`src/rtl/ac_motor_spwm.sv`:
```
// Three-phase sinusoidal PWM: triangle carrier, regularly-sampled sine references, comparators.
// Optional complementary gates with dead time when AC_MOTOR_DEAD_TIME_EN is defined.
module ac_motor_spwm #(
  parameter int unsigned TRI_STEP = 2048,
  parameter int unsigned TRI_MAX  = 4194304,
  parameter int unsigned PHASE_W  = 16
) (
  input  logic               clk,
  input  logic               reset,
  input  logic        [11:0] frequency,
  input  logic        [11:0] amplitude,
`ifdef AC_MOTOR_DEAD_TIME_EN
  input  logic        [10:0] dead_time,
  output logic               out1_n,
  output logic               out2_n,
  output logic               out3_n,
`endif
  output logic signed [23:0] triangle,
  output logic               lock,
  output logic signed [23:0] sine1,
  output logic signed [23:0] sine2,
  output logic signed [23:0] sine3,
  output logic               out1,
  output logic               out2,
  output logic               out3
);

  localparam logic signed [23:0] TriHi = 24'(TRI_MAX);
  localparam logic signed [23:0] TriLo = -TriHi;
  localparam logic signed [23:0] Step  = 24'(TRI_STEP);
  localparam logic [PHASE_W-1:0] Off2  = PHASE_W'(21845);
  localparam logic [PHASE_W-1:0] Off3  = PHASE_W'(43691);

  // First quadrant (inclusive of 90 degrees) of round(2047*sin(2*pi*i/256)).
  localparam logic [10:0] QuarterLut [65] = '{
    11'd0,    11'd50,   11'd100,  11'd151,  11'd201,  11'd251,  11'd300,  11'd350,
    11'd399,  11'd449,  11'd497,  11'd546,  11'd594,  11'd642,  11'd690,  11'd737,
    11'd783,  11'd830,  11'd875,  11'd920,  11'd965,  11'd1009, 11'd1052, 11'd1095,
    11'd1137, 11'd1179, 11'd1219, 11'd1259, 11'd1299, 11'd1337, 11'd1375, 11'd1411,
    11'd1447, 11'd1483, 11'd1517, 11'd1550, 11'd1582, 11'd1614, 11'd1644, 11'd1674,
    11'd1702, 11'd1729, 11'd1756, 11'd1781, 11'd1805, 11'd1828, 11'd1850, 11'd1871,
    11'd1891, 11'd1910, 11'd1927, 11'd1944, 11'd1959, 11'd1973, 11'd1986, 11'd1997,
    11'd2008, 11'd2017, 11'd2025, 11'd2032, 11'd2037, 11'd2041, 11'd2045, 11'd2046,
    11'd2047
  };

  function automatic logic signed [11:0] sine_lut(input logic [7:0] idx);
    logic [10:0] mag;
    mag = idx[6] ? QuarterLut[7'd64 - {1'b0, idx[5:0]}] : QuarterLut[{1'b0, idx[5:0]}];
    return idx[7] ? -$signed({1'b0, mag}) : $signed({1'b0, mag});
  endfunction

  logic signed [23:0] tri_q, tri_d;
  logic               up_q, up_d;
  logic               lock_q, lock_d;
  logic [PHASE_W-1:0] phase_q, phase_d;
  logic signed [23:0] sine_q [3];
  logic signed [23:0] sine_d [3];
  logic [2:0]         raw_q, raw_d;
  logic [PHASE_W-1:0] ph [3];
  logic signed [11:0] lut_s;
  logic signed [24:0] prod;

  always_comb begin
    tri_d = tri_q;
    up_d  = up_q;
    if (up_q) begin
      if (tri_q >= TriHi) begin
        tri_d = tri_q - Step;
        up_d  = 1'b0;
      end else begin
        tri_d = tri_q + Step;
      end
    end else begin
      if (tri_q <= TriLo) begin
        tri_d = tri_q + Step;
        up_d  = 1'b1;
      end else begin
        tri_d = tri_q - Step;
      end
    end
    // Registering the next-value compare keeps lock aligned with the carrier minimum.
    lock_d  = (tri_d == TriLo);
    phase_d = lock_q ? phase_q + PHASE_W'(frequency) : phase_q;
  end

  always_comb begin
    ph[0] = phase_q;
    ph[1] = phase_q + Off2;
    ph[2] = phase_q + Off3;
    lut_s = '0;
    prod  = '0;
    raw_d = '0;
    for (int n = 0; n < 3; n++) begin
      lut_s     = sine_lut(ph[n][PHASE_W-1 -: 8]);
      prod      = $signed({{13{lut_s[11]}}, lut_s}) * $signed({13'd0, amplitude});
      sine_d[n] = lock_q ? 24'(prod >>> 1) : sine_q[n];
      raw_d[n]  = sine_q[n] > tri_q;
    end
  end

  always_ff @(posedge clk) begin
    if (reset) begin
      tri_q   <= TriLo;
      up_q    <= 1'b1;
      lock_q  <= 1'b0;
      phase_q <= '0;
      raw_q   <= '0;
      for (int n = 0; n < 3; n++) sine_q[n] <= '0;
    end else begin
      tri_q   <= tri_d;
      up_q    <= up_d;
      lock_q  <= lock_d;
      phase_q <= phase_d;
      raw_q   <= raw_d;
      for (int n = 0; n < 3; n++) sine_q[n] <= sine_d[n];
    end
  end

  assign triangle = tri_q;
  assign lock     = lock_q;
  assign sine1    = sine_q[0];
  assign sine2    = sine_q[1];
  assign sine3    = sine_q[2];

`ifdef AC_MOTOR_DEAD_TIME_EN
  logic [2:0]  last_q, last_d, gate_q, gate_d, gate_n_q, gate_n_d;
  logic [10:0] cnt_q [3];
  logic [10:0] cnt_d [3];
  logic        busy;

  always_comb begin
    last_d   = raw_q;
    gate_d   = '0;
    gate_n_d = '0;
    busy     = 1'b0;
    for (int n = 0; n < 3; n++) begin
      cnt_d[n] = cnt_q[n];
      // Any raw edge (including one inside an active gap) restarts the both-low window.
      if (raw_q[n] != last_q[n]) begin
        busy     = (dead_time != '0);
        cnt_d[n] = busy ? dead_time - 11'd1 : '0;
      end else begin
        busy = (cnt_q[n] != '0);
        if (busy) cnt_d[n] = cnt_q[n] - 11'd1;
      end
      gate_d[n]   = raw_q[n] & ~busy;
      gate_n_d[n] = ~raw_q[n] & ~busy;
    end
  end

  always_ff @(posedge clk) begin
    if (reset) begin
      last_q   <= '0;
      gate_q   <= '0;
      gate_n_q <= '0;
      // Start inside a gap so the low side cannot pulse right after reset.
      for (int n = 0; n < 3; n++) cnt_q[n] <= dead_time;
    end else begin
      last_q   <= last_d;
      gate_q   <= gate_d;
      gate_n_q <= gate_n_d;
      for (int n = 0; n < 3; n++) cnt_q[n] <= cnt_d[n];
    end
  end

  assign out1   = gate_q[0];
  assign out2   = gate_q[1];
  assign out3   = gate_q[2];
  assign out1_n = gate_n_q[0];
  assign out2_n = gate_n_q[1];
  assign out3_n = gate_n_q[2];
`else
  assign out1 = raw_q[0];
  assign out2 = raw_q[1];
  assign out3 = raw_q[2];
`endif

endmodule

```
`config.mk`:
```
export PLATFORM = ihp-sg13g2
export DESIGN_NAME = ac_motor_spwm
export DESIGN_NICKNAME = d
export VERILOG_FILES = /design/src/rtl/ac_motor_spwm.sv
export SDC_FILE = /design/constraint.sdc
export NUM_CORES = 2
export LEC_CHECK = 0
export ABC_AREA = 1
export BUFFER_PORTS_ARGS = -buffer_cell sg13g2_buf_4
export CAP_MARGIN = 30
export CELL_PAD_IN_SITES_DETAIL_PLACEMENT = 2
export CELL_PAD_IN_SITES_GLOBAL_PLACEMENT = 2
export CORE_ASPECT_RATIO = 0.6
export CORE_MARGIN = 17
export CORE_UTILIZATION = 42
export CTS_CLUSTER_SIZE = 5
export DETAILED_ROUTE_END_ITERATION = 8
export PLACE_DENSITY = 0.89
export SYNTH_ARGS = -nofsm -noshare
export SYNTH_HDL_FRONTEND = slang
export SYNTH_SLANG_ARGS = --single-unit
```
`constraint.sdc`:
```
create_clock -name clk -period 6.7 [get_ports clk]
set_input_delay 1.34 -clock clk [delete_from_list [all_inputs] [get_ports clk]]
set_output_delay 1.34 -clock clk [all_outputs]
set_load 0.03 [all_outputs]
```
# Word-level counts from Yosys, hierarchy flattened

Memories as Yosys holds them, arrays and structs flattened.
Index checks and enable logic that the tools add are counted.

Add/sub/neg operators: 11
$mul: 3
Magnitude comparators: 11
Eq/ne operators: 1
Multiplexer cells: 33
Bitwise operators: 9

Operators with widths:

| kind                     | count |
|---|---|
| $mux W24                 | 9 |
| $mux W11                 | 15 |
| $mul A12 B13 Y25         | 3 |
| $gt A24 B24 Y1           | 3 |
| $ge A8 B8 Y1 const B     | 6 |
| $mux W12                 | 3 |
| $neg A11 Y12             | 3 |
| $add A24 B13 Y24 const B | 1 |
| $eq A24 B23 Y1 const B   | 1 |
| $ge A24 B24 Y1 const B   | 1 |
| $le A24 B23 Y1 const B   | 1 |
| $not A6 Y8               | 3 |
| $not A7 Y8               | 3 |
| $sub A24 B13 Y24 const B | 1 |
| $sub A7 B6 Y7 const A    | 3 |
| $add A16 B12 Y16         | 1 |
| $add A16 B15 Y16 const B | 1 |
| $add A16 B16 Y16 const B | 1 |
| $mux W1                  | 6 |
| $or A1 B1 Y1             | 3 |

Bits in registers: 45
Bits in writable memories: 72
Bits in read-only memories: 8448
Output and inout bits: 100
Memories kept: 7

Memory list:

| memory          | words | bits a word | rd ports | clocked after memory_dff | write ports | line | source |
|---|---|---|---|---|---|---|---|
| (no name shown) | 128   | 11          | 1        | 0                        | 0           | 49   | `mag = idx[6] ? QuarterLut[7'd64 - {1'b0, idx[5:0]}] : QuarterLut[{1'b0, idx[5:0]}];` |
| (no name shown) | 128   | 11          | 1        | 0                        | 0           | 49   |  |
| (no name shown) | 128   | 11          | 1        | 0                        | 0           | 49   |  |
| (no name shown) | 128   | 11          | 1        | 0                        | 0           | 49   |  |
| (no name shown) | 128   | 11          | 1        | 0                        | 0           | 49   |  |
| (no name shown) | 128   | 11          | 1        | 0                        | 0           | 49   |  |
| +1 memories     | -     | -           | -        | -                        | -           | -    |  |

# Longest topological paths before layout

Word-level depth: 12
Depth in mapped cells: 70

# Worst setup path after synthesis

OpenSTA, ideal clock, no wires.

Path kind: reg2reg
Start point: reg phase_q[5]
End point: mem sine_q[2][19] (netlist: sine_q[0][67])
Setup time: 0.124 ns
Arrival time: 4.407 ns
Data required time: 6.576 ns
Setup slack: 2.169 ns
Stages on the path, launching flop included: 55
Buffers on the path: 10
Period minus slack after synthesis: 4.531 ns
Cells stage by stage: dfrbpq_1 > buf_16 > nor3_2 > nand2_2 > nand2_2 > nand2_2 > nand2_2 > nand2_2 > nand2_1 > buf_4 > nand2_2 > buf_8 > nand3_1 > buf_4 > nand2_2 > buf_16 > buf_8 > buf_8 > [... 19 more ...] > nand2b_2 > xnor2_1 > xnor2_1 > nand2_1 > nand2_1 > nand2b_2 > and2_1 > buf_8 > nand3_1 > nor2_2 > nand2_1 > and2_2 > inv_2 > a21oi_2 > o21ai_1 > nor2_1 > nor2_2 > a21oi_2

RTL lines:

| element                | line | source |
|---|---|---|
| start, declared        | 56   | `logic [PHASE_W-1:0] phase_q, phase_d;` |
| start signal, assigned | 114  | `phase_q <= phase_d;` |
| end, declared          | 57   | `logic signed [23:0] sine_q [3];` |

==> run_results.csv <==
group,metric,value,unit
setup_path,reg2reg_depth,54,
global_route,grt_pass1_vias,35000,
setup_path,critical_path.startpoint,"phase_q[1]",
setup_path,path_class,"flip-flop to flip-flop",
routing,wl_metal4,5620,µm
sta,finalCritPeriodShare,95.1,%
floorplanning,io_pins,126,
yosys,ys_types,41,
routing,firstDrtPassIters,5,
yosys,synth.top_cells.by_count,"nand2_1, nor2_1, a21oi_1",
routing,ant_nets,0,
routing,drt_wl_total,178000,µm
setup_path,path_common_cell,"nand2_2",
setup_path,start_kind,"flip-flop",
yosys,yosysWarnings,2,
yosys,synth_area_leader_cell,"nand2_1",
placed_design,place_hpwl,148000,µm
yosys,ys_top_cells_by_area,"nand2_1, dfrbpq_1, xnor2_1, xor2_1, nor2_1",
yosys,ys_ff_latch,103,
global_route,grt_start_max_net_pins,17,
sta,tightest_slew,0.488,ns
yosys,ys_seq_area_share,9.72,%
cells_and_area,utilization,43.4,%
global_route,globalRouteOverflowTotal,0,
cts,numClockSinks,103,
yosys,synthesis.area,51900,µm²
placed_design,place.gp.congestion,0.588,
floorplanning,die_y,306,µm
setup_path,cpPeakStageDelay,0.23,ns
floorplanning,placementRows,71,
placed_design,io_buffers,114,
setup_path,cp.required,6.81,ns
setup_path,endpoint,"sine_q[0][69]",
yosys,avgSynthCellArea,10.5,µm²
floorplanning,initial_core_util,42.7,%
cells_and_area,antennaDiodeCount,0,
cts,root_buffer,"buf_16",
setup_path,arrival,6.49,ns
global_route,grtUsageTotal,14.8,%
cts,cts_max_level,4,
floorplanning,design.core.area,122000,µm²
setup_path,rr_startpoint,"phase_q[1]",
setup_path,r2r_slack,0.33,ns
setup_path,critPathCaptureType,"flip-flop",
yosys,synth_cells,4953,
routing,drc_errors,0,
cts,cts_tree,"done",
cts,path_clk_slew,0.04,ns
sta,drv_fanout,1,
global_route,antenna_found_initial,0,
cts,postCtsHoldBufs,0,
cells_and_area,area_delta_synth_final,1.67,%
setup_path,cpMaxStageDelayCell,"dfrbpq_1",
floorplanning,taps,0,
sta,layout_min_cycle_time,6.37,ns
yosys,synth-main-ff-cell,"dfrbpq_1",
outcome,violations,"max-fanout violations",
cells_and_area,final_cells,5197,
sta,drv_slew,0,
sta,fmax,157,MHz
routing,vias_per_cell,6.36,
cells_and_area,drive_gt1_share,10.2,%
cells_and_area,num-nets-final,5216,
global_route,grt_pass1_wl,261000,µm
placed_design,placedCellCount,5129,
floorplanning,dieArea,149000,µm²
routing,wire_per_inst,34.2,µm
sta,skew,0.0345,ns
hold_path,hp-class,"flip-flop to flip-flop",
routing,metal2Wirelength,81600,µm
routing,vias,33000,
setup_path,r2r-end,"sine_q[0][69]",
cts,clk_latency,0.27,ns
sta,finalHoldViolations,0,
yosys,synth_top_area_share,12.1,%
sta,timing.final.setup_violations,0,
sta,slew-limit-headroom,80.5,%
yosys,synth.most_common_cell,"nand2_1",
cts,cts_max_path_buffers,2,
cts,cts_buffers,17,
routing,drtIter0Drc,1864,
setup_path,crit_fanout,8,
job,drv_cap,0,
floorplanning,die_w,488,µm
routing,metal3_wirelength,88300,µm
outcome,outcome,"finished, violations left",
[worst min-delay path by stage]
stage               cells after the start   startpoint     endpoint
global placement                        2  phase_q[13]  phase_q[13]
CTS                                     2  phase_q[13]  phase_q[13]
detailed placement                      2  phase_q[13]  phase_q[13]
floorplan                               2   phase_q[4]   phase_q[4]
finish                                  2  phase_q[13]  phase_q[13]
global route                            2  phase_q[13]  phase_q[13]
[sequential cells by signal, indices dropped and copies added (netlist names)]
signal and flops:
raw_q 3, up_q 1, triangle 13, sine_q 69
lock 1, phase_q 16
[cell families after synthesis]
group / after synthesis / share of synthesized area [%]
AOI/OAI and AO/OA: 874 / 16.3
other: 2 / 0.0280
buffers and inverters: 742 / 14.1
DFF: 103 / 9.72
xor gates and xnor gates: 657 / 18.4
and+or+nand+nor: 2575 / 41.5
[area by class of cell]
| type | instances | area [µm²] |
|---|---|---|
| clock buffers | 17 | 771 |
| clock inverters | 9 | 49.0 |
| fillers | 9123 | 68800 |
| inverters | 446 | 2650 |
| multi-input cells | 4106 | 39600 |
| flip-flops and latches | 103 | 5050 |
| tie cells | 114 | 827 |
| repair buffers | 402 | 3840 |
[timing repair]
item	CTS	global route
hold endpoints to repair	0	0
resized for setup	0	19
endpoints found under the setup margin	0	18
setup buffers	0	42
[per-layer routing]
layer / track usage (%) / up-vias / part of all wire [%]
Metal3: 27.5 / 974 / 50
Metal2: 31.3 / 15800 / 46
Metal5: 0.548 / - / 1.2
Metal4: 0.203 / 104 / 3.2
Metal1: - / 16100 / -
[layout by cell type (no fill, tap or decap), drive strengths merged]
master	count
and2	73
nor4	8
nor2b	169
a22oi	63
a221oi	9
nand3b	24
nand4	29
inv	455
nand2	1058
tiehi	103
dfrbpq	103
buf	419
a21oi	432
o21ai	305
or4	3
nand2b	157
nand3	328
or2	17
or3	1
tielo	11
xor2	320
nor3	54
xnor2	337
and3	5
a21o	65
nor2	649
[worst max-delay path: cells and delay by family (launching register included)]
kind	cells	cell delay, ns
AOI/OAI and AO/OA	7	0.83
xor gates and xnor gates	7	1.12
DFF	1	0.23
and+or+nand+nor	32	3.10
buffers and inverters	8	0.90
[metrics by stage]
| stage | setup slack, ns | TNS, ns | hold WS (ns) | instance area (µm²) |
|---|---|---|---|---|
| floorplan | 2.17 | 0 | 0.350 | 52700 |
| global placement | 0.708 | 0 | 0.322 | 51500 |
| detailed placement | 0.413 | 0 | 0.324 | 51500 |
| CTS | 0.277 | 0 | 0.333 | 52300 |
| global route | -0.249 | -0.788 | 0.365 | 52800 |
| finish | 0.325 | 0 | 0.330 | 52800 |
Power is left out: the tool's default activity adds up to more than one toggle a clock period on the data nets, which glitch-free logic cannot reach.
